**src/rtl/divider_pattern_gen.sv**
```systemverilog
// divider_pattern_gen
// Draws the vertical divider marks of the tug-of-war playfield. Marks are
// off, solid, dashed or scrolling-dashed. A frame-counted flash sequencer
// blinks the marks on a point/win event. The pixel is registered, so it
// lags hpos/vpos by one clock.
module divider_pattern_gen #(
  parameter int          H_CENTER      = 320,
  parameter int          MARK_W        = 1,
  parameter int          NUM_MARKS     = 1,
  parameter int          MARK_SPACING  = 100,
  parameter int          DASH_ON       = 4,
  parameter int          DASH_PERIOD   = 8,
  parameter int          SCROLL_FRAMES = 4,
  parameter logic [7:0]  MARK_COLOR    = 8'hFF,
  parameter logic [7:0]  FLASH_COLOR   = 8'hE0,
  parameter int          FLASH_FRAMES  = 15,
  parameter int          FLASH_COUNT   = 3
) (
  input  logic       clk,
  input  logic       rst,
  input  logic [9:0] hpos,
  input  logic [9:0] vpos,
  input  logic       en,
  input  logic       frame_start,
  input  logic [1:0] mode,
  input  logic       flash_req,
  output logic [7:0] out_color,
  output logic       flash_busy
);

  localparam int OFF_W = $clog2(DASH_PERIOD);
  localparam logic [OFF_W-1:0] DASH_ON_L   = OFF_W'(DASH_ON);
  localparam logic [7:0]       SCROLL_LAST = 8'(SCROLL_FRAMES - 1);
  localparam logic [7:0]       PHASE_LAST  = 8'(FLASH_FRAMES - 1);
  localparam logic [3:0]       PAIRS_LAST  = 4'(FLASH_COUNT - 1);

  typedef enum logic [1:0] {
    IDLE = 2'd0,
    ON   = 2'd1,
    OFF  = 2'd2
  } state_t;

  state_t           state_q;
  logic [7:0]       phaseFrm_q;
  logic [3:0]       pairs_q;
  logic             busy_q;
  logic [OFF_W-1:0] offset_q, offset_d;
  logic [7:0]       scrollFrm_q, scrollFrm_d;
  logic [7:0]       outColor_q, outColor_d;

  logic signed [10:0]   hposS;
  logic [NUM_MARKS-1:0] markHit;
  logic                 anyHit;
  logic [9:0]           dashSum;
  logic                 dashHit;
  logic                 vertHit;

  assign hposS = signed'({1'b0, hpos});

  // Each mark owns a fixed column window; marks placed off the visible
  // 0..639 range are tied off so they can never light a pixel.
  for (genvar k = 0; k < NUM_MARKS; k++) begin : gMark
    localparam int XK = H_CENTER + (k - (NUM_MARKS - 1) / 2) * MARK_SPACING;
    if ((XK >= 0) && (XK <= 639)) begin : gVisible
      localparam logic signed [10:0] XS = 11'(XK);
      localparam logic signed [10:0] XE = 11'(XK + MARK_W);
      assign markHit[k] = (hposS >= XS) && (hposS < XE);
    end else begin : gHidden
      assign markHit[k] = 1'b0;
    end
  end

  assign anyHit  = |markHit;
  assign dashSum = vpos + 10'(offset_q);
  assign dashHit = dashSum[OFF_W-1:0] < DASH_ON_L;

  // Vertical pattern selection; the scroll offset applies to both dashed modes.
  always_comb begin
    vertHit = 1'b0;
    case (mode)
      2'd0:    vertHit = 1'b0;
      2'd1:    vertHit = 1'b1;
      default: vertHit = dashHit;
    endcase
  end

  // Pixel colour: flash ON forces solid flash colour, flash OFF blanks,
  // otherwise the normal mode-dependent pattern.
  always_comb begin
    outColor_d = 8'h00;
    case (state_q)
      ON:      if (anyHit) outColor_d = FLASH_COLOR;
      OFF:     outColor_d = 8'h00;
      default: if (anyHit && vertHit) outColor_d = MARK_COLOR;
    endcase
  end

  // Scroll stepping only runs in mode 3; other modes freeze offset and
  // frame count so returning to mode 3 picks up where it left off.
  always_comb begin
    offset_d    = offset_q;
    scrollFrm_d = scrollFrm_q;
    if ((mode == 2'd3) && frame_start) begin
      if (scrollFrm_q == SCROLL_LAST) begin
        scrollFrm_d = 8'd0;
        offset_d    = offset_q + OFF_W'(1);
      end else begin
        scrollFrm_d = scrollFrm_q + 8'd1;
      end
    end
  end

  // Scroll state registers, independent of the pixel enable.
  always_ff @(posedge clk or posedge rst) begin
    if (rst) begin
      offset_q    <= '0;
      scrollFrm_q <= 8'd0;
    end else begin
      offset_q    <= offset_d;
      scrollFrm_q <= scrollFrm_d;
    end
  end

  // Flash sequencer: alternating ON/OFF phases of FLASH_FRAMES frames each,
  // FLASH_COUNT pairs, with a registered busy flag. Requests while busy are dropped.
  always_ff @(posedge clk or posedge rst) begin
    if (rst) begin
      state_q    <= IDLE;
      phaseFrm_q <= 8'd0;
      pairs_q    <= 4'd0;
      busy_q     <= 1'b0;
    end else begin
      case (state_q)
        IDLE: begin
          if (flash_req) begin
            state_q    <= ON;
            phaseFrm_q <= 8'd0;
            pairs_q    <= 4'd0;
            busy_q     <= 1'b1;
          end
        end
        ON: begin
          if (frame_start) begin
            if (phaseFrm_q == PHASE_LAST) begin
              phaseFrm_q <= 8'd0;
              state_q    <= OFF;
            end else begin
              phaseFrm_q <= phaseFrm_q + 8'd1;
            end
          end
        end
        OFF: begin
          if (frame_start) begin
            if (phaseFrm_q == PHASE_LAST) begin
              phaseFrm_q <= 8'd0;
              if (pairs_q == PAIRS_LAST) begin
                state_q <= IDLE;
                busy_q  <= 1'b0;
              end else begin
                pairs_q <= pairs_q + 4'd1;
                state_q <= ON;
              end
            end else begin
              phaseFrm_q <= phaseFrm_q + 8'd1;
            end
          end
        end
        default: begin
          state_q <= IDLE;
          busy_q  <= 1'b0;
        end
      endcase
    end
  end

  // Output pixel register; holds while the pixel enable is low.
  always_ff @(posedge clk or posedge rst) begin
    if (rst) begin
      outColor_q <= 8'h00;
    end else if (en) begin
      outColor_q <= outColor_d;
    end
  end

  assign out_color  = outColor_q;
  assign flash_busy = busy_q;

endmodule

```
**config.mk**
```make
export PLATFORM = ihp-sg13g2
export DESIGN_NAME = divider_pattern_gen
export DESIGN_NICKNAME = d
export VERILOG_FILES = /design/src/rtl/divider_pattern_gen.sv
export SDC_FILE = /design/constraint.sdc
export NUM_CORES = 1
export LEC_CHECK = 0
export ABC_AREA = 1
export ABC_CLOCK_PERIOD_IN_PS = 1040
export BUFFER_PORTS_ARGS = -buffer_cell sg13g2_buf_2
export CAP_MARGIN = 10
export CORE_MARGIN = 17
export CORE_UTILIZATION = 55
export CTS_BUF_LIST = sg13g2_buf_4 sg13g2_buf_8
export CTS_CLUSTER_DIAMETER = 120
export DETAILED_ROUTE_END_ITERATION = 6
export GPL_TIMING_DRIVEN = 0
export PLACE_DENSITY = 0.81
export RECOVER_POWER = 25
export SYNTH_ARGS = -nofsm -noshare
export SYNTH_HDL_FRONTEND = slang
export SYNTH_SLANG_ARGS = --single-unit
```
**constraint.sdc**
```tcl
create_clock -name clk -period 1.04 [get_ports clk]
set_input_delay 0.052 -clock clk [delete_from_list [all_inputs] [get_ports clk]]
set_output_delay 0.052 -clock clk [all_outputs]
set_load 0.05 [all_outputs]
```
**ihp-sg13g2_excerpts/config.mk**
```make
# Excerpt of ihp-sg13g2/config.mk
# The design's config.mk overrides what is set with ?=.
export DONT_USE_CELLS += \
sg13g2_lgcp_1 \
sg13g2_sighold \
sg13g2_slgcp_1 \
sg13g2_dfrbp_2
export CORE_MARGIN ?= 17.5
export PLACE_DENSITY ?= 0.65
export MIN_ROUTING_LAYER    ?= Metal2
export MAX_ROUTING_LAYER    ?= Metal5
```
**ihp-sg13g2_excerpts/tech.lef**
```lef
# Excerpt of ihp-sg13g2/lef/sg13g2_tech.lef
LAYER Metal1
  TYPE ROUTING ;
  DIRECTION HORIZONTAL ;
  PITCH 0.42 ;
  WIDTH 0.16 ;
END Metal1
LAYER Metal2
  TYPE ROUTING ;
  DIRECTION VERTICAL ;
  PITCH 0.48 ;
  WIDTH 0.20 ;
END Metal2
LAYER Metal3
  TYPE ROUTING ;
  DIRECTION HORIZONTAL ;
  PITCH 0.42 ;
  WIDTH 0.20 ;
END Metal3
LAYER Metal4
  TYPE ROUTING ;
  DIRECTION VERTICAL ;
  PITCH 0.48 ;
  WIDTH 0.20 ;
END Metal4
LAYER Metal5
  TYPE ROUTING ;
  DIRECTION HORIZONTAL ;
  PITCH 0.42 ;
  WIDTH 0.20 ;
END Metal5
# Excerpt of ihp-sg13g2/lef/sg13g2_stdcell.lef
SITE CoreSite
  CLASS CORE ;
  SIZE 0.48 BY 3.78 ;
END CoreSite
```
**ihp-sg13g2_excerpts/setRC.tcl**
```tcl
# Excerpt of ihp-sg13g2/setRC.tcl
# kohm/um and pF/um, for estimates until the routed wires are extracted.
set_layer_rc -layer Metal2 -resistance 2.53519E-03 -capacitance 1.69121E-04
set_layer_rc -layer Metal3 -resistance 1.54329E-03 -capacitance 1.82832E-04
set_layer_rc -layer Metal4 -resistance 6.31424E-04 -capacitance 1.66454E-04
set_layer_rc -layer Metal5 -resistance 6.84051E-04 -capacitance 8.57431E-05
set_wire_rc -signal -resistance 2.07259E-03 -capacitance 1.73072E-04
set_wire_rc -clock -resistance 2.48603E-03 -capacitance 1.44812E-04
```
**ihp-sg13g2_excerpts/cells.lib**
```liberty
/* Parts of the Liberty data used for synthesis and timing (excerpt, values as in the source).
   Cells: for some kinds of gate, the type with the most instances after synthesis (run 1). It also
   covers part of the worst setup path after synthesis (run 1). Some of that path's arcs have their
   delay table, with only the index points near the path's slews and loads. Further tables are
   examples, with their first few index points only. Everything else is left out. */
/* ihp-sg13g2/lib/sg13g2_stdcell_typ_1p20V_25C.lib */
library (sg13g2_stdcell_typ_1p20V_25C) {
  delay_model : table_lookup;
  capacitive_load_unit (1,pf);
  leakage_power_unit : "1pW";
  time_unit : "1ns";
  voltage_unit : "1V";
  input_threshold_pct_fall : 50;
  input_threshold_pct_rise : 50;
  nom_temperature : 25;
  nom_voltage : 1.2;
  output_threshold_pct_fall : 50;
  output_threshold_pct_rise : 50;
  slew_lower_threshold_pct_fall : 20;
  slew_lower_threshold_pct_rise : 20;
  slew_upper_threshold_pct_fall : 80;
  slew_upper_threshold_pct_rise : 80;
  operating_conditions (sg13g2_stdcell_typ_1p20V_25C) {
    process : 1;
    temperature : 25;
    voltage : 1.2;
  }
  power_lut_template (POWER_7x7ds1) {
    variable_1 : input_transition_time;
    variable_2 : total_output_net_capacitance;
  }
  lu_table_template (TIMING_DELAY_7x7ds1) {
    variable_1 : input_net_transition;
    variable_2 : total_output_net_capacitance;
  }
  power_lut_template (passive_POWER_7x1ds1) {
    variable_1 : input_transition_time;
  }
  cell (sg13g2_dfrbpq_1) {
    area : 48.9888;
    cell_leakage_power : 510.516;
    pin (Q) {
      direction : "output";
      function : "IQ";
      timing () {
        related_pin : "CLK";
        timing_sense : non_unate;
        timing_type : rising_edge;
        cell_rise (TIMING_DELAY_7x7ds1) {
          index_1 ("0.0186, 0.0966");
          index_2 ("0.001, 0.0234, 0.039");
          values ( \
            "0.156312, 0.221556, 0.264872", \
            "0.193883, 0.259702, 0.303134" \
          );
        }
      }
    }
    pin (CLK) {
      direction : "input";
      capacitance : 0.00276968;
      internal_power () {
        rise_power (passive_POWER_7x1ds1) {
          index_1 ("0.0186, 0.0966");
          values ( \
            "0.0110468, 0.0106605" \
          );
        }
      }
    }
    pin (D) {
      direction : "input";
      capacitance : 0.00141962;
    }
    pin (RESET_B) {
      direction : "input";
      capacitance : 0.00508666;
    }
    ff (IQ,IQN) {
      clear : "RESET_B'";
      clocked_on : "CLK";
      next_state : "D";
    }
  }
  cell (sg13g2_inv_1) {
    area : 5.4432;
    cell_leakage_power : 63.0032;
    pin (Y) {
      direction : "output";
      function : "!(A)";
      timing () {
        related_pin : "A";
        timing_sense : negative_unate;
        timing_type : combinational;
        cell_fall (TIMING_DELAY_7x7ds1) {
          index_1 ("0.0186, 0.0966");
          index_2 ("0.001, 0.0234, 0.039");
          values ( \
            "0.0198838, 0.0721482, 0.106608", \
            "0.0396842, 0.11785, 0.155482" \
          );
        }
      }
    }
    pin (A) {
      direction : "input";
      capacitance : 0.00286745;
    }
  }
  cell (sg13g2_inv_2) {
    area : 7.2576;
    pin (Y) {
      direction : "output";
      function : "!(A)";
      timing () {
        related_pin : "A";
        timing_sense : negative_unate;
        timing_type : combinational;
        cell_fall (TIMING_DELAY_7x7ds1) {
          index_1 ("0.0186, 0.0966, 0.174");
          index_2 ("0.001, 0.0468");
          values ( \
            "0.0173028, 0.0716669", \
            "0.0342181, 0.117249", \
            "0.0429622, 0.15119" \
          );
        }
      }
    }
    pin (A) {
      direction : "input";
      capacitance : 0.00567488;
    }
  }
  cell (sg13g2_nand2_1) {
    area : 7.2576;
    cell_leakage_power : 81.2456;
    pin (Y) {
      direction : "output";
      function : "!(A*B)";
      internal_power () {
        related_pin : "B";
        rise_power (POWER_7x7ds1) {
          index_1 ("0.0186, 0.0966, 0.174");
          index_2 ("0.001, 0.0234");
          values ( \
            "0.00191815, 0.00206323", \
            "0.00176814, 0.00192937", \
            "0.00188254, 0.00186873" \
          );
        }
      }
    }
    pin (A) {
      direction : "input";
      capacitance : 0.00288593;
    }
    pin (B) {
      direction : "input";
      capacitance : 0.00297812;
    }
  }
  cell (sg13g2_nand2_2) {
    area : 10.8864;
    pin (Y) {
      direction : "output";
      function : "!(A*B)";
      timing () {
        related_pin : "B";
        timing_sense : negative_unate;
        timing_type : combinational;
        cell_rise (TIMING_DELAY_7x7ds1) {
          index_1 ("0.0186, 0.0966");
          index_2 ("0.001, 0.0468");
          values ( \
            "0.0246127, 0.0903247", \
            "0.0487727, 0.133504" \
          );
        }
      }
    }
    pin (A) {
      direction : "input";
      capacitance : 0.00559162;
    }
    pin (B) {
      direction : "input";
      capacitance : 0.00571313;
    }
  }
  cell (sg13g2_nor2_1) {
    area : 7.2576;
    cell_leakage_power : 82.9235;
    pin (Y) {
      direction : "output";
      function : "!(A+B)";
      timing () {
        related_pin : "B";
        timing_sense : negative_unate;
        timing_type : combinational;
        cell_rise (TIMING_DELAY_7x7ds1) {
          index_1 ("0.0186, 0.0966, 0.174");
          index_2 ("0.001, 0.0234");
          values ( \
            "0.0354437, 0.167884", \
            "0.0583183, 0.203188", \
            "0.0706742, 0.236449" \
          );
        }
      }
    }
    pin (A) {
      direction : "input";
      capacitance : 0.00304068;
    }
    pin (B) {
      direction : "input";
      capacitance : 0.00291906;
    }
  }
  cell (sg13g2_nor2_2) {
    area : 10.8864;
    pin (Y) {
      direction : "output";
      function : "!(A+B)";
      timing () {
        related_pin : "B";
        timing_sense : negative_unate;
        timing_type : combinational;
        cell_rise (TIMING_DELAY_7x7ds1) {
          index_1 ("0.0186, 0.0966, 0.174");
          index_2 ("0.001, 0.0234");
          values ( \
            "0.0310609, 0.0993172", \
            "0.0515849, 0.133242", \
            "0.062146, 0.161613" \
          );
        }
      }
    }
    pin (A) {
      direction : "input";
      capacitance : 0.00580332;
    }
    pin (B) {
      direction : "input";
      capacitance : 0.00560432;
    }
  }
  cell (sg13g2_nor3_1) {
    area : 9.072;
    pin (Y) {
      direction : "output";
      function : "!(A+B+C)";
      timing () {
        related_pin : "C";
        timing_sense : negative_unate;
        timing_type : combinational;
        cell_rise (TIMING_DELAY_7x7ds1) {
          index_1 ("0.0186, 0.0966, 0.174");
          index_2 ("0.001, 0.0234");
          values ( \
            "0.05497, 0.255903", \
            "0.079928, 0.28532", \
            "0.0963977, 0.315647" \
          );
        }
      }
    }
    pin (A) {
      direction : "input";
      capacitance : 0.00301098;
    }
    pin (B) {
      direction : "input";
      capacitance : 0.00302226;
    }
    pin (C) {
      direction : "input";
      capacitance : 0.00289876;
    }
  }
  cell (sg13g2_o21ai_1) {
    area : 9.072;
    cell_leakage_power : 126.64;
    pin (Y) {
      direction : "output";
      function : "!((A1+A2)*B1)";
    }
    pin (A1) {
      direction : "input";
      capacitance : 0.00337155;
    }
    pin (A2) {
      direction : "input";
      capacitance : 0.0033406;
    }
    pin (B1) {
      direction : "input";
      capacitance : 0.00320963;
    }
  }
}
```
Word-level counts from Yosys, hierarchy flattened
Cells that the tools add are included.
{"block": "totals", "register_bits": 34, "latchBits": 0, "ramBits": 0, "rom_bits": 0, "in_bits": 27, "elab_cells": 70, "n_memories": 0}
{"block": "op_classes", "addsub": 5, "n_mul": 0, "div_mod_pow": 0, "n_lt_le_gt_ge": 3, "eq_ne": 15, "n_shift": 0, "n_mux": 26, "n_bitwise": 1, "reduce_logical": 13}
{"operator": "8-bit 2-to-1 mux", "count": 6}
{"operator": "8-bit case mux with 2 select lines", "count": 2}
{"operator": "8-bit by 1-bit adder with 8-bit output, second input constant", "count": 2}
{"operator": "4-bit 2-to-1 mux", "count": 4}
{"operator": "5-bit AND reduction", "count": 3}
{"operator": "2-bit inequality test, second input constant", "count": 7}
{"operator": "10-bit by 9-bit >= comparator with 1-bit output, second input constant", "count": 1}
{"operator": "10-bit by 9-bit less-than comparator with 1-bit output, second input constant", "count": 1}
{"operator": "2-bit 2-to-1 mux", "count": 5}
{"operator": "8-bit by 2-bit == test with 1-bit output, second input constant", "count": 1}
{"operator": "8-bit by 4-bit == test with 1-bit output, second input constant", "count": 1}
{"operator": "4-bit case mux with 2 select lines", "count": 1}
{"operator": "2-bit case mux with 3 select lines", "count": 1}
{"operator": "1-bit 2-to-1 mux", "count": 5}
{"operator": "4-bit by 1-bit adder with 4-bit output, second input constant", "count": 1}
{"operator": "2-bit by 1-bit == test with 1-bit output, second input constant", "count": 2}
{"operator": "2-bit == test, second input constant", "count": 2}
{"operator": "4-bit by 2-bit == test with 1-bit output, second input constant", "count": 1}
{"operator": "2-bit zero test", "count": 2}
{"operator": "2-bit nonzero test", "count": 2}
{"operator": "3-bit by 1-bit adder with 3-bit output, second input constant", "count": 1}
{"operator": "3-bit adder", "count": 1}
{"operator": "1-bit logical AND", "count": 3}
{"operator": "3-bit less-than comparator, second input constant", "count": 1}
{"operator": "other kinds (7)", "count": 7}

Longest topological paths before layout
Gate-level depths: netlist (run 1).
{"block": "logic_depth", "depth_word": 6, "ltp_mapped": 10, "mapped_depth_nobuf": 10}

Least setup slack after synthesis (run 1)
No wires, ideal clock.
{"block": "synth_path", "path_kind": "flip-flop to flip-flop", "start": "reg state_q[0]", "end": "reg phaseFrm_q[5]", "t_arrival_ns": 0.764, "t_required_ns": 0.911, "slack_ns": 0.147, "stages_incl_launch_ff": 11, "cell_sequence": "dfrbpq_1 -> inv_2 -> nor2_1 -> inv_1 -> nand2_2 -> nand2_2 -> nand2_2 -> nand2_2 -> nor2_2 -> nor2_1 -> nor3_1"}
{"block": "synth_between", "elab_chain_cells": 4, "word_cells_on_any_way": 9, "classes_between": "eq/ne (4); mux (1); reduce/logical (4)"}
{"element": "start, declared", "line_no": "43", "source": "state_t state_q;"}
{"element": "start signal, assigned", "line_no": "128", "source": "state_q <= IDLE;"}
{"element": "start signal, assigned", "line_no": "136", "source": "state_q <= ON;"}
{"element": "start signal, assigned", "line_no": "146", "source": "state_q <= OFF;"}
{"element": "2-bit == test or 2-bit by 1-bit == test with 1-bit output (tied branches)", "line_no": "133", "source": "case (state_q)"}
{"element": "2-bit OR reduction (no line)"}
{"element": "2-bit by 1-bit inequality test with 1-bit output (no line) or 2-bit nonzero test (tied branches)"}
{"element": "3-bit AND reduction (no line)"}
{"element": "end signal, assigned", "line_no": "148", "source": "phaseFrm_q <= phaseFrm_q + 8'd1;"}
{"element": "end signal, assigned", "line_no": "164", "source": "phaseFrm_q <= phaseFrm_q + 8'd1;"}
{"element": "end, declared", "line_no": "44", "source": "logic [7:0] phaseFrm_q;"}
Several ways; a longest one is shown, not always the timed one.
A chain may end at the register's enable or synchronous reset.

Worst setup path in the final report (run 1)
{"block": "layout_path", "start": "reg phaseFrm_q[2]", "end": "reg state_q[0]"}
{"block": "layout_between", "elab_chain_cells": 3, "word_cells_on_any_way": 4, "classes_between": "eq/ne (3); reduce/logical (1)"}
{"element": "8-bit by 4-bit == test with 1-bit output (*)", "line_no": "144, 154"}
{"element": "2-bit inequality test (no line)"}
{"element": "5-bit AND reduction (no line) (*)"}
{"element": "end signal, assigned", "line_no": "146"}
{"element": "end signal, assigned", "line_no": "157", "source": "state_q <= IDLE;"}
{"element": "end signal, assigned", "line_no": "161", "source": "state_q <= ON;"}
Every way passes the cells marked *; elsewhere a longest branch is shown, timed or not.

Cells and area after synthesis (run 1), for the excerpt's cell types
{"lib_cell": "nand2_1", "count": 33, "total_area_um2": 239.5}
{"lib_cell": "dfrbpq_1", "count": 28, "total_area_um2": 1371.7}
{"lib_cell": "nor2_1", "count": 24, "total_area_um2": 174.2}
{"lib_cell": "inv_1", "count": 24, "total_area_um2": 130.6}
{"lib_cell": "o21ai_1", "count": 10, "total_area_um2": 90.7}
{"lib_cell": "nand2_2", "count": 7, "total_area_um2": 76.2}
{"lib_cell": "nor3_1", "count": 6, "total_area_um2": 54.4}
{"lib_cell": "nor2_2", "count": 4, "total_area_um2": 43.5}
{"lib_cell": "inv_2", "count": 3, "total_area_um2": 21.8}
{"lib_cell": "other types (17)", "count": 57, "total_area_um2": 616.9}
{"lib_cell": "all cells", "count": 196, "total_area_um2": 2819.5}

Cell delays on the worst setup path before layout (run 1)
No wires, ideal clock.
{"block": "synth_path_start", "path_kind": "flip-flop to flip-flop", "launch_clk_at_ns": 0.0000}
{"lib_cell": "dfrbpq_1", "arc": "CLK to Q", "edge_in_out": "rise to rise", "input_slew_ns": 0.0000, "load_cap_pF": 0.0173, "cell_delay_ns": 0.1947, "t_out_ns": 0.1947}
{"lib_cell": "inv_2", "arc": "A to Y", "edge_in_out": "rise to fall", "input_slew_ns": 0.0797, "load_cap_pF": 0.0057, "cell_delay_ns": 0.0384, "t_out_ns": 0.2331}
{"lib_cell": "nor2_1", "arc": "B to Y", "edge_in_out": "fall to rise", "input_slew_ns": 0.0255, "load_cap_pF": 0.0092, "cell_delay_ns": 0.0861, "t_out_ns": 0.3192}
{"lib_cell": "inv_1", "arc": "A to Y", "edge_in_out": "rise to fall", "input_slew_ns": 0.0955, "load_cap_pF": 0.0086, "cell_delay_ns": 0.0659, "t_out_ns": 0.3851}
{"lib_cell": "nand2_2", "arc": "B to Y", "edge_in_out": "fall to rise", "input_slew_ns": 0.0466, "load_cap_pF": 0.0117, "cell_delay_ns": 0.0502, "t_out_ns": 0.4353}
{"lib_cell": "nand2_2", "arc": "A to Y", "edge_in_out": "rise to fall", "input_slew_ns": 0.0419, "load_cap_pF": 0.0055, "cell_delay_ns": 0.0445, "t_out_ns": 0.4798}
{"lib_cell": "nand2_2", "arc": "A to Y", "edge_in_out": "fall to rise", "input_slew_ns": 0.0333, "load_cap_pF": 0.0250, "cell_delay_ns": 0.0611, "t_out_ns": 0.5409}
{"lib_cell": "nand2_2", "arc": "A to Y", "edge_in_out": "rise to fall", "input_slew_ns": 0.0732, "load_cap_pF": 0.0111, "cell_delay_ns": 0.0678, "t_out_ns": 0.6087}
{"lib_cell": "nor2_2", "arc": "B to Y", "edge_in_out": "fall to rise", "input_slew_ns": 0.0550, "load_cap_pF": 0.0060, "cell_delay_ns": 0.0573, "t_out_ns": 0.6660}
{"lib_cell": "nor2_1", "arc": "B to Y", "edge_in_out": "rise to fall", "input_slew_ns": 0.0492, "load_cap_pF": 0.0028, "cell_delay_ns": 0.0353, "t_out_ns": 0.7012}
{"lib_cell": "nor3_1", "arc": "C to Y", "edge_in_out": "fall to rise", "input_slew_ns": 0.0323, "load_cap_pF": 0.0014, "cell_delay_ns": 0.0630, "t_out_ns": 0.7643}
{"block": "synth_capture", "t_arrival_ns": 0.7643, "t_required_ns": 0.9112, "slack_ns": 0.1470}

==> PnR_summary.wiki, run 1 <==
{| class="wikitable"
! Metric !! Value
|-
| Run status || finished, final reports clean
|-
| Top area cells in the synthesized netlist || dfrbpq_1 (49%), nand2_1 (8.5%), nor2_1 (6.2%)
|-
| Most common cell on crit path || nand2_2
|-
| Post-Route Utilization || roughly 69%
|-
| Final critical path time including I/O delays and setup || around 1 ns
|-
| Via count of the first global-routing pass || 1291
|-
| # hold bufs at CTS || 0
|-
| Worst Path Buf+Inv || 3
|-
| Final GP Congestion || 0.447
|-
| Design Area, Final || between 3000 and 4000 um^2
|-
| Worst relative slew slack || ~90%
|-
| FF+latch count, synth || 28
|-
| Input/output buffers || 28
|-
| Top-level port count || 36
|-
| Clock slew seen by the registers of the worst setup and hold paths || roughly 0.050 ns
|-
| Most common library cell in the layout ignoring fill and taps || nand2_1
|-
| Min Hold Slack || about 0.023 ns
|-
| Combined flip-flop and latch cell area || about 1400 um^2
|-
| Ys Warns || 1
|-
| Final global-route overflow total || 0
|-
| Type of the setup path with the least slack || reg2reg
|-
| DRT iter0 DRCs || 67
|-
| Maximum number of pins on one net before global-route repair || 9
|-
| GRT Util Overall || about 6.0%
|-
| H-tree depth || 2
|-
| Width of the die || ~110 um
|-
| Post-route setup TNS || 0 ns
|-
| Final Hold Viols || 0
|-
| ANT nets after route || 0
|-
| Number of buffers inserted during clock tree synthesis || 5
|-
| Pre-CTS worst setup slack || -0.0306 ns
|-
| Achievable frequency || roughly 1 GHz
|-
| Final wirelength || 4640 um
|-
| Launch point of the worst reg-to-reg path || phaseFrm_q[2]
|-
| Most area-hungry cell type in the Yosys netlist || dfrbpq_1
|-
| Total cell area at the placement stage || ~3100 um^2
|-
| DRC violation count after routing || 0
|-
| NumNets Final || between 200 and 300
|-
| Kind of end point of the critical path || flip-flop
|-
| TritonCTS sink count || 28
|-
| Overall power || between 3 and 4 mW
|-
| Non-filler instance count after layout || between 200 and 250
|-
| Total count of max-transition violations in the final report || 0
|-
| Diode count || 0
|-
| Slack of the worst reg-to-reg path || between 0.03 and 0.04 ns
|-
| Filler cells || 233
|-
| CP max FO || 8
|-
| Core Footprint || slightly below 5000 um^2
|-
| Area Growth Syn to Fin || 18.1%
|-
| Synthesized instance count || about 200
|-
| Y dimension of the die || around 110 um
|-
| Mapped cell area || 2820 um^2
|-
| Area of the multi-input gates || 1270 um^2
|-
| Final setup violation count || 0
|-
| Sequential fraction of the synthesis area || a little under 50%
|-
| Routed wire length per instance || 18.7 um
|-
| Worst setup SP type || flip-flop
|-
| Maximum buffer depth of the clock tree || 2
|-
| Largest stage delay on the critical path || roughly 0.21 ns
|-
| Cell variety after synth || 26
|-
| Start point of the critical path || phaseFrm_q[2]
|-
| Hold wc startpoint || en
|-
| Tightest Pin Transition || approximately 0.23 ns
|-
| Class of the worst hold path || in2reg
|-
| Share of the synthesized area in the top cell type || between 40% and 50%
|-
| Tapcell count || 0
|-
| Arrival time at the worst endpoint || about 1.1 ns
|-
| Number of placed instances, taps included || around 230
|-
| Final HPWL from detailed placement || ~3500 um
|-
| Layout cell share with drive strength beyond 1 || between 20% and 30%
|-
| Data required, critical path || 1.12 ns
|-
| Cell at the root of the clock tree || buf_4
|-
| Cells along the critical path || inv_2 > nor4_2 > nand3_1 > nand2_2 > nand2_2 > buf_8 > buf_1 > nand2_1
|-
| 1st-pass router iterations || 4
|-
| Initial antenna violation count || 0
|-
| Final worst-path cycle share || 97.0%
|-
| Pins over their fanout limit || 0
|-
| Maximum resistive drop on vdd || ~0.013 V
|-
| Average vias per placed instance || about 5.4
|-
| CTS tree || built
|-
| Power density of the placed cells || approximately 900 nW/um^2
|-
| Via count of the routed design || about 1300
|-
| Commonest cells after routing, fill and taps aside || nand2_1 (32), buf_2 (28), dfrbpq_1 (25), buf_1 (24), nor2_1 (23)
|-
| Clock insertion delay at the later pin of the skew report || approximately 0.19 ns
|-
| Dominant delay contributor by cell family on the critical path || simple AND/OR/NAND/NOR gates
|-
| Die ar. || between 10000 and 15000 um^2
|-
| Syn_nets || between 200 and 250
|-
| Critical path's slowest cell || dfrbpq_2
|-
| RSZ-0062 raised after global routing || true
|-
| Worst clock skew on the final layout || 0.00338 ns
|-
| Wire length of the first global-routing pass || about 7400 um
|-
| Initial core utilization || between 50% and 60%
|-
| Post-layout worst setup margin || ~0.031 ns
|-
| Count of max-cap constraint violations || 0
|-
| Cell leakage power || approximately 110 nW
|-
| Number of rows created at floorplan || 18
|-
| Mean instance size in the synthesized netlist || roughly 14 um^2
|}
synth_stat cells:
master	instances
nor4_2	1
dfrbpq_1	28
a22oi_1	1
o21ai_1	10
nand2b_1	5
nor4_1	1
and2_1	1
nor2_2	4
buf_1	6
nand2_1	33
a21o_1	2
a21oi_1	7
nor3_1	6
xor2_1	3
nor2b_2	1
xnor2_1	6
inv_1	24
nand3b_1	1
nor3_2	3
inv_2	3
nor2_1	24
nand3_1	12
or3_1	1
nand4_1	3
nand2_2	7
nor2b_1	3
worst min-delay path, stage by stage:
cell	delay [ns]
buf_2	0.06
nand2_1	0.04
nand2_1	0.04
cell type report:
type	count	area share, %
plain buffers	6	1.31
clock buffers	5	2.18
inverters	27	4.74
multi-input cells	135	38.2
flip-flops and latches	28	41.3
repair buffers	47	12.3
where the power goes:
group | switching (mW) | internal, mW
Clock | 0.209 | 0.178
Combinational | 0.377 | 0.293
Sequential | 0.154 | 1.81
routing by layer:
layer   global-route usage (%)  vias up  routed length, um
Metal2                    16.4      571               2850
Metal4                       0        0                 77
Metal3                    8.71       23               1710
Metal1                       -      748                  -
Metal5                       0        -                  0
registers in the layout, summed over array words and instances (netlist names):
signal / cells
state_q: 2
offset_q: 3
flash_busy: 1
phaseFrm_q: 8
out_color: 2
pairs_q: 4
scrollFrm_q: 8
kinds of logic (layout without fill, tap and decap cells):
family                 count (synthesis)  count (layout)  share of synthesized area [%]
AO/OA/AOI/OAI                         20              20                           6.76
flip-flops                            28              28                           48.6
AND/OR/NAND/NOR                      106             106                           33.0
buffers and inverters                 33              85                           6.95
XOR/XNOR                               9               9                           4.63
final timing paths:
kind,endpoint,cells after the start
setup / recovery,state_q[0],8
hold / removal,out_color[6],3
setup reg to reg,state_q[0],8
hold reg to reg,scrollFrm_q[7],1
max in group asynchronous,phaseFrm_q[4],4
min in group asynchronous,state_q[1],3
timing repair:
action / in CTS / in global routing
setup endpoints to repair: 8 / 14
gates resized for setup: 3 / 10
pin swaps: 2 / 9
setup buffers: 3 / 11
gates cloned: 0 / 0
Note: power is estimated with default switching activity, not from simulation.
==> run 2: changes to the inputs <==
--- a/config.mk
+++ b/config.mk
@@ -6,7 +6,7 @@
 export NUM_CORES = 1
 export LEC_CHECK = 0
 export ABC_AREA = 1
-export ABC_CLOCK_PERIOD_IN_PS = 1040
+export ABC_CLOCK_PERIOD_IN_PS = 1000
 export BUFFER_PORTS_ARGS = -buffer_cell sg13g2_buf_2
 export CAP_MARGIN = 10
 export CORE_MARGIN = 17
==> constraint.sdc (replaced) <==
create_clock -name clk -period 1 [get_ports clk]
set_input_delay 0.05 -clock clk [delete_from_list [all_inputs] [get_ports clk]]
set_output_delay 0.05 -clock clk [all_outputs]
set_load 0.05 [all_outputs]
==> run 2 against run 1 <==
  * The run now ends with negative setup slack unresolved
  * Largest cell class unchanged
  * Critical path depth unchanged
  * Non-clock buffer count rose by 2
  * Sequential power grew 4%
  * Final area increased by 1.3%
  * Total power increased by 4.9%
  * Highest routed layer unchanged
  * First-iteration DRC count fell by 4.5%
  * Combinational power rose by 8.1%
  * Register-to-register slack got worse by 0.03 ns
  * Die area unchanged
  * Global-route usage barely moved
==> PnR_summary.wiki, run 2 (same netlist as run 1, synthesis figures left out) <==
{| class="wikitable"
! Metric !! Value
|-
| Final GP Congestion || 0.447 (unchanged)
|-
| Tightest Pin Transition || 0.225 ns (-0.000653 ns)
|-
| Non-filler instance count after layout || 250 (+0.81%)
|-
| Cell at the root of the clock tree || buf_4
|-
| NumNets Final || 279 (+0.72%)
|-
| Internal power of the cells || 2.39 mW (+4.7%)
|-
| Via count of the first global-routing pass || 1289 (-0.15%)
|-
| # hold bufs at CTS || 0 (unchanged)
|-
| RSZ-0062 raised after global routing || true
|-
| Number of placed instances, taps included || 229 (unchanged)
|-
| Combinational Power Share || 22.8% (+0.6 points)
|-
| Diode count || 0 (unchanged)
|-
| Via count of the routed design || 1322 (-1.5%)
|-
| Worst clock skew on the final layout || 0.00407 ns (+0.000693 ns)
|-
| Class of the worst hold path || in2reg
|-
| Cell leakage power || 111 nW (-1.7%)
|-
| CP max FO || 8 (unchanged)
|-
| Number of buffers inserted during clock tree synthesis || 5 (unchanged)
|-
| Final worst-path cycle share || 100% (+3.0 points)
|-
| Filler cells || 231 (-0.86%)
|-
| Area Growth Syn to Fin || 19.6%
|-
| Y dimension of the die || 106 um (unchanged)
|-
| Final wirelength || 4700 um (+1.4%)
|-
| Most common library cell in the layout ignoring fill and taps || nand2_1
|-
| Post-route setup TNS || -0.000135 ns (-0.000135 ns)
|-
| Arrival time at the worst endpoint || 1.08 ns (about the same)
|-
| Layout cell share with drive strength beyond 1 || 28.4% (+3.0 points)
|-
| Final setup violation count || 1 (+1)
|-
| Achievable frequency || 1.00 GHz (+0.89%)
|-
| Wire length of the first global-routing pass || 7340 um (-0.29%)
|-
| Die ar. || 11200 um^2 (unchanged)
|-
| Maximum resistive drop on vdd || 0.0137 V (+4.4%)
|-
| ANT nets after route || 0 (unchanged)
|-
| Core Footprint || 4830 um^2 (unchanged)
|-
| Largest registers || phaseFrm_q (8), scrollFrm_q (8), pairs_q (4)
|-
| Maximum buffer depth of the clock tree || 2 (unchanged)
|-
| Clock insertion delay at the later pin of the skew report || 0.19 ns (about the same)
|-
| H-tree depth || 2 (unchanged)
|-
| Final critical path time including I/O delays and setup || 1.00 ns (-0.00895 ns)
|-
| Data required, critical path || 1.08 ns (-0.04 ns)
|-
| Input/output buffers || 28 (unchanged)
|-
| Final global-route overflow total || 0 (unchanged)
|-
| Sequential cell fraction of total power || 64.5% (-0.5 points)
|-
| Switching part of the total power || 24.6% (+0.12 points)
|-
| 1st-pass router iterations || 4 (unchanged)
|-
| Switching Power || 0.780 mW (+5.4%)
|-
| Run status || finished with violations
|-
| Worst relative slew slack || 91.0% (about the same)
|-
| Maximum number of pins on one net before global-route repair || 9 (unchanged)
|-
| Power density of the placed cells || 939 nW/um^2 (+3.6%)
|-
| TritonCTS sink count || 28 (unchanged)
|-
| Type of the setup path with the least slack || reg2reg
|-
| Final HPWL from detailed placement || 3510 um (unchanged)
|-
| Count of max-cap constraint violations || 0 (unchanged)
|-
| DRC violation count after routing || 0 (unchanged)
|-
| Kind of end point of the critical path || flip-flop
|-
| Violations in the final reports || negative setup slack
|-
| GRT Util Overall || 6.01% (-0.019 points)
|-
| Final Hold Viols || 0 (unchanged)
|-
| Initial core utilization || 58.3% (unchanged)
|-
| Total count of max-transition violations in the final report || 0 (unchanged)
|-
| Average vias per placed instance || 5.29 (-2.3%)
|-
| Commonest cells after routing, fill and taps aside || nand2_1 (31), buf_2 (28), buf_1 (26), dfrbpq_1 (24), nor2_1 (21)
|-
| Width of the die || 106 um (unchanged)
|-
| Pins over their fanout limit || 0 (unchanged)
|-
| Tapcell count || 0 (unchanged)
|-
| Clock slew seen by the registers of the worst setup and hold paths || 0.05 ns (about the same)
|-
| CTS tree || built
|-
| Routed wire length per instance || 18.8 um (+0.55%)
|-
| Top-level port count || 36 (unchanged)
|-
| Post-layout worst setup margin || -0.000135 ns (-0.0311 ns)
|-
| Initial antenna violation count || 0 (unchanged)
|-
| Number of rows created at floorplan || 18 (unchanged)
|-
| DRT iter0 DRCs || 64 (-4.5%)
|-
| Fraction of power consumed by the clock network || 12.7% (about the same)
|-
| Worst setup SP type || flip-flop
|}
[run 2: cell count changes in the layout (fill, tap and decap cells not counted), sizes merged]
cell  delta
buf      +2
[run 2: area by class of cell]
| class | count | area (um^2) | area share, % |
|---|---|---|---|
| multi-input combinational | 135 | 1290 | 38.4 |
| clock buffer | 5 | 72.6 | 2.15 |
| sequential | 28 | 1380 | 40.9 |
| timing repair buffer | 49 | 423 | 12.5 |
| buffer | 6 | 43.5 | 1.29 |
| inverter | 27 | 161 | 4.79 |
[run 2: metal layers]
layer | part of all wire, % | up-vias | global-route usage (%) | wire length, um
Metal5 | 0 | - | 0 | 0
Metal4 | 1.6 | 0 | 0 | 73
Metal3 | 36 | 23 | 8.71 | 1680
Metal2 | 63 | 546 | 16.3 | 2940
Metal1 | - | 753 | - | -
[run 2: per-stage QoR]
stage	worst slack [ns]	power (mW)	util [%]	hold WS, ns	cell area, um^2
after floorplan	0.107	2.49	-	0.147	2820
after global placement	-0.0232	2.63	63.6	0.220	3070
after detailed placement	-0.0706	2.66	64.3	0.225	3110
after CTS	0.00197	3.07	66.7	0.0161	3220
after global routing	-0.0833	3.34	69.8	0.0182	3370
final	-0.000135	3.17	69.8	0.0211	3370
[run 2: worst paths after layout]
check | from | end | slack (ns) | cells past startpoint
setup / recovery | phaseFrm_q[2] | state_q[0] | -0.0001 | 8
hold / removal | en | out_color[6] | 0.02 | 3
setup reg to reg | phaseFrm_q[2] | state_q[0] | -0.0001 | 8
hold reg to reg | scrollFrm_q[7] | scrollFrm_q[7] | 0.28 | 1
max in group asynchronous | rst | phaseFrm_q[4] | 0.39 | 4
min in group asynchronous | rst | state_q[1] | 0.28 | 3
[run 2: power by group through the flow]
stage	clock (mW)	combinational [mW]	sequential, mW
4_1_cts	0.414	0.626	2.03
3_3_place_gp	0	0.585	2.05
5_1_grt	0.456	0.808	2.07
3_5_place_dp	0	0.606	2.05
2_1_floorplan	0	0.448	2.04
6_report	0.402	0.724	2.04
[run 2: repair_timing]
action,4_1_cts,5_1_grt
setup buffers,3,13
endpoints found under the setup margin,10,14
gates resized for setup,6,15
hold endpoints to repair,0,0
pin swaps,2,14
cloned,0,0
[run 2: critical path, cell delays in order, from the launching register on]
cell and delay (ns):
dfrbpq_2 0.20, inv_2 0.04, nor4_2 0.16, nand3_1 0.14, nand2_2 0.07, nand2_2 0.08, buf_8 0.09, buf_1 0.07
nand2_1 0.03
==> run 3: changes to the inputs <==
--- a/config.mk
+++ b/config.mk
@@ -5,11 +5,9 @@
 export SDC_FILE = /design/constraint.sdc
 export NUM_CORES = 1
 export LEC_CHECK = 0
-export ABC_AREA = 1
 export ABC_CLOCK_PERIOD_IN_PS = 1000
-export BUFFER_PORTS_ARGS = -buffer_cell sg13g2_buf_2
+export BUFFER_PORTS_ARGS = -buffer_cell sg13g2_buf_4
 export CAP_MARGIN = 10
-export CORE_MARGIN = 17
 export CORE_UTILIZATION = 55
 export CTS_BUF_LIST = sg13g2_buf_4 sg13g2_buf_8
 export CTS_CLUSTER_DIAMETER = 120
==> run 3 against run 2 <==
  * The run still ends with negative setup slack unresolved
  * Critical endpoint is now pairs_q[2]
  * Sequential cell count did not move
  * Synthesized cell count fell by 13%
  * Worst setup slack got worse by 0.10 ns
  * Highest routed layer unchanged
  * Final area rose by 6.9%
  * Sequential power barely moved
==> PnR_summary.wiki, run 3 <==
{| class="wikitable"
! Metric !! Value
|-
| Sequential fraction of the synthesis area || 48.7% (about the same)
|-
| Number of placed instances, taps included || 206 (-10%)
|-
| TritonCTS sink count || 28 (unchanged)
|-
| Final Hold Viols || 0 (unchanged)
|-
| Share of the synthesized area in the top cell type || 48.7% (about the same)
|-
| # hold bufs at CTS || 0 (unchanged)
|-
| Achievable frequency || 0.909 GHz (-9.1%)
|-
| DRT iter0 DRCs || 135 (+110%)
|-
| NumNets Final || 252 (-9.7%)
|-
| RSZ-0062 raised after global routing || true
|-
| Total count of max-transition violations in the final report || 0 (unchanged)
|-
| Count of max-cap constraint violations || 0 (unchanged)
|-
| Input/output buffers || 28 (unchanged)
|-
| Top-level port count || 36 (unchanged)
|-
| Y dimension of the die || 107 um (+0.95%)
|-
| Most used standard cells in the synthesized netlist || dfrbpq_1 (28), nor2_1 (21), nand2_1 (13)
|-
| 1st-pass router iterations || 4 (unchanged)
|-
| Final setup violation count || 11 (+10)
|-
| Area of the multi-input gates || 1350 um^2 (+4.6%)
|-
| Final HPWL from detailed placement || 3880 um (+11%)
|-
| Diode count || 0 (unchanged)
|-
| ANT nets after route || 0 (unchanged)
|-
| Initial core utilization || 58.3% (unchanged)
|-
| Worst clock skew on the final layout || 0.00208 ns (-0.00199 ns)
|-
| Maximum number of pins on one net before global-route repair || 9 (unchanged)
|-
| Commonest cells after routing, fill and taps aside || buf_4 (32), buf_1 (24), dfrbpq_1 (21), nor2_1 (19)
|-
| Non-filler instance count after layout || 223 (-11%)
|-
| Arrival time at the worst endpoint || 1.18 ns (+0.10 ns)
|-
| Violations in the final reports || negative setup slack
|-
| H-tree depth || 2 (unchanged)
|-
| Worst setup SP type || flip-flop
|-
| Clock slew seen by the registers of the worst setup and hold paths || 0.05 ns (about the same)
|-
| Initial antenna violation count || 0 (unchanged)
|-
| Overall power || 3.22 mW (+1.5%)
|-
| Maximum resistive drop on vdd || 0.0140 V (+2.4%)
|-
| Routed Metal2 length || 3110 um (+5.6%)
|-
| Data required, critical path || 1.08 ns (about the same)
|-
| Worst relative slew slack || 90.9% (-0.14 points)
|-
| Die ar. || 11400 um^2 (+1.9%)
|-
| Number of buffers inserted during clock tree synthesis || 5 (unchanged)
|-
| Launch point of the worst reg-to-reg path || phaseFrm_q[2]
|-
| Top area cells in the synthesized netlist || dfrbpq_1 (49%), xnor2_1 (5.7%), nor2_1 (5.4%)
|-
| Metal4 layer wire length in the routed design || 280 um (+280%)
|-
| Core Footprint || 4830 um^2 (unchanged)
|-
| Routed wire length per instance || 23.6 um (+26%)
|-
| Most area-hungry cell type in the Yosys netlist || dfrbpq_1
|-
| Start point of the critical path || phaseFrm_q[2]
|-
| Cell leakage power || 103 nW (-7.8%)
|-
| GRT Util Overall || 6.90% (+0.89 points)
|-
| Via count of the routed design || 1346 (+1.8%)
|-
| Combined flip-flop and latch cell area || 1380 um^2 (+0.40%)
|-
| Via count of the first global-routing pass || 1376 (+6.7%)
|-
| Run status || finished with violations
|-
| Tightest Pin Transition || 0.228 ns (+0.00360 ns)
|-
| Most frequent cell after synthesis || dfrbpq_1
|-
| Final critical path time including I/O delays and setup || 1.10 ns (+0.0999 ns)
|-
| Filler cells || 220 (-4.8%)
|-
| Pins over their fanout limit || 0 (unchanged)
|-
| Width of the die || 107 um (+0.95%)
|-
| Layout cell share with drive strength beyond 1 || 30.5% (+2.1 points)
|-
| Cell at the root of the clock tree || buf_4
|-
| Final wirelength || 5260 um (+12%)
|-
| Maximum buffer depth of the clock tree || 2 (unchanged)
|-
| Largest registers || phaseFrm_q (8), scrollFrm_q (8), pairs_q (4)
|-
| Hold wc startpoint || en
|-
| Average vias per placed instance || 6.04 (+14%)
|-
| Wire length of the first global-routing pass || 8530 um (+16%)
|-
| Top flip-flop cell by instance count after synthesis || dfrbpq_1
|-
| Synthesized instance count || 171 (-13%)
|-
| CP max FO || 5 (-3)
|-
| CTS tree || built
|-
| Class of the worst hold path || in2reg
|-
| Final GP Congestion || 0.436 (-2.6%)
|-
| Metal3 routed wirelength || 1880 um (+11%)
|-
| Area Growth Syn to Fin || 27.9%
|-
| Post-route setup TNS || -0.486 ns (-0.486 ns)
|-
| DRC violation count after routing || 0 (unchanged)
|-
| Ys Warns || 1 (unchanged)
|-
| Number of rows created at floorplan || 18 (unchanged)
|-
| Post-layout worst setup margin || -0.100 ns (-0.0999 ns)
|-
| Most common library cell in the layout ignoring fill and taps || buf_4
|-
| Syn_nets || 198 (-11%)
|-
| Kind of end point of the critical path || flip-flop
|-
| Power density of the placed cells || 892 nW/um^2 (-5.0%)
|-
| Clock insertion delay at the later pin of the skew report || 0.19 ns (about the same)
|-
| Tapcell count || 0 (unchanged)
|-
| Final worst-path cycle share || 110% (+10 points)
|-
| FF+latch count, synth || 28 (unchanged)
|-
| Final global-route overflow total || 0 (unchanged)
|-
| Mapped cell area || 2820 um^2 (unchanged)
|-
| Cell variety after synth || 34 (+31%)
|-
| Type of the setup path with the least slack || reg2reg
|-
| Mean instance size in the synthesized netlist || 16.5 um^2 (+15%)
|}
[run 3: timing repair]
| item | in CTS | in global routing |
|---|---|---|
| endpoints found under the setup margin | 17 | 18 |
| gates cloned | 0 | 0 |
| gates resized for setup | 22 | 14 |
| setup buffers | 12 | 3 |
| pin swaps | 14 | 20 |
[run 3: stage by stage]
stage	util (%)	hold slack [ns]	worst slack, ns	area, um^2
finish	74.6	0.0671	-0.100	3610
global route	74.6	0.0591	-0.187	3610
CTS	73.6	0.0603	-0.0370	3560
detailed placement	67.8	0.265	-0.203	3280
global placement	66.7	0.263	-0.0986	3230
floorplan	-	0.173	0.0475	2820
[run 3: worst max-delay path, stage by stage (launching register included)]
cell and delay, ns:
dfrbpq_1 0.21, and3_2 0.18, nand4_1 0.14, buf_1 0.11, buf_2 0.09, nor3_2 0.09, nor2_1 0.05, mux2_1 0.12
[run 3: cells by family (layout without fill, tap and decap cells)]
logic type / Yosys count / after routing / synth area share (%)
XOR/XNOR: 20 / 20 / 10.3
AND/OR/NAND/NOR: 78 / 78 / 25.4
multiplexers: 4 / 4 / 2.64
AO/OA/AOI/OAI: 21 / 21 / 7.52
flip-flops: 28 / 28 / 48.7
buffers and inverters: 20 / 72 / 5.53
[run 3: worst paths after layout]
path	slack [ns]	end	depth (start not counted)
max in group asynchronous	0.29	scrollFrm_q[6]	4
worst max register to register	-0.10	pairs_q[2]	7
worst min register to register	0.29	scrollFrm_q[0]	1
worst max-delay path	-0.10	pairs_q[2]	7
min in group asynchronous	0.42	phaseFrm_q[6]	3
worst min-delay path	0.07	out_color[4]	3
[run 3: where the power goes]
group          total [mW]  internal, mW  switching [mW]
combinational       0.761         0.403           0.358
sequential           2.06          1.89           0.168
clock               0.399         0.185           0.214
total                3.22          2.48           0.740
[run 3: cell type report]
type,instances,share of cell area [%]
multi-input cells,123,37.5
clock buffers,5,2.01
plain buffers,9,2.72
inverters,8,1.56
flip-flops and latches,28,38.4
repair buffers,50,17.8
[run 3: per-layer routing]
metal | up-vias | global-route usage, % | part of all wire, %
Metal4 | 0 | 0 | 5.3
Metal5 | - | 0 | 0
Metal3 | 45 | 8.96 | 36
Metal1 | 703 | - | -
Metal2 | 598 | 20.1 | 59
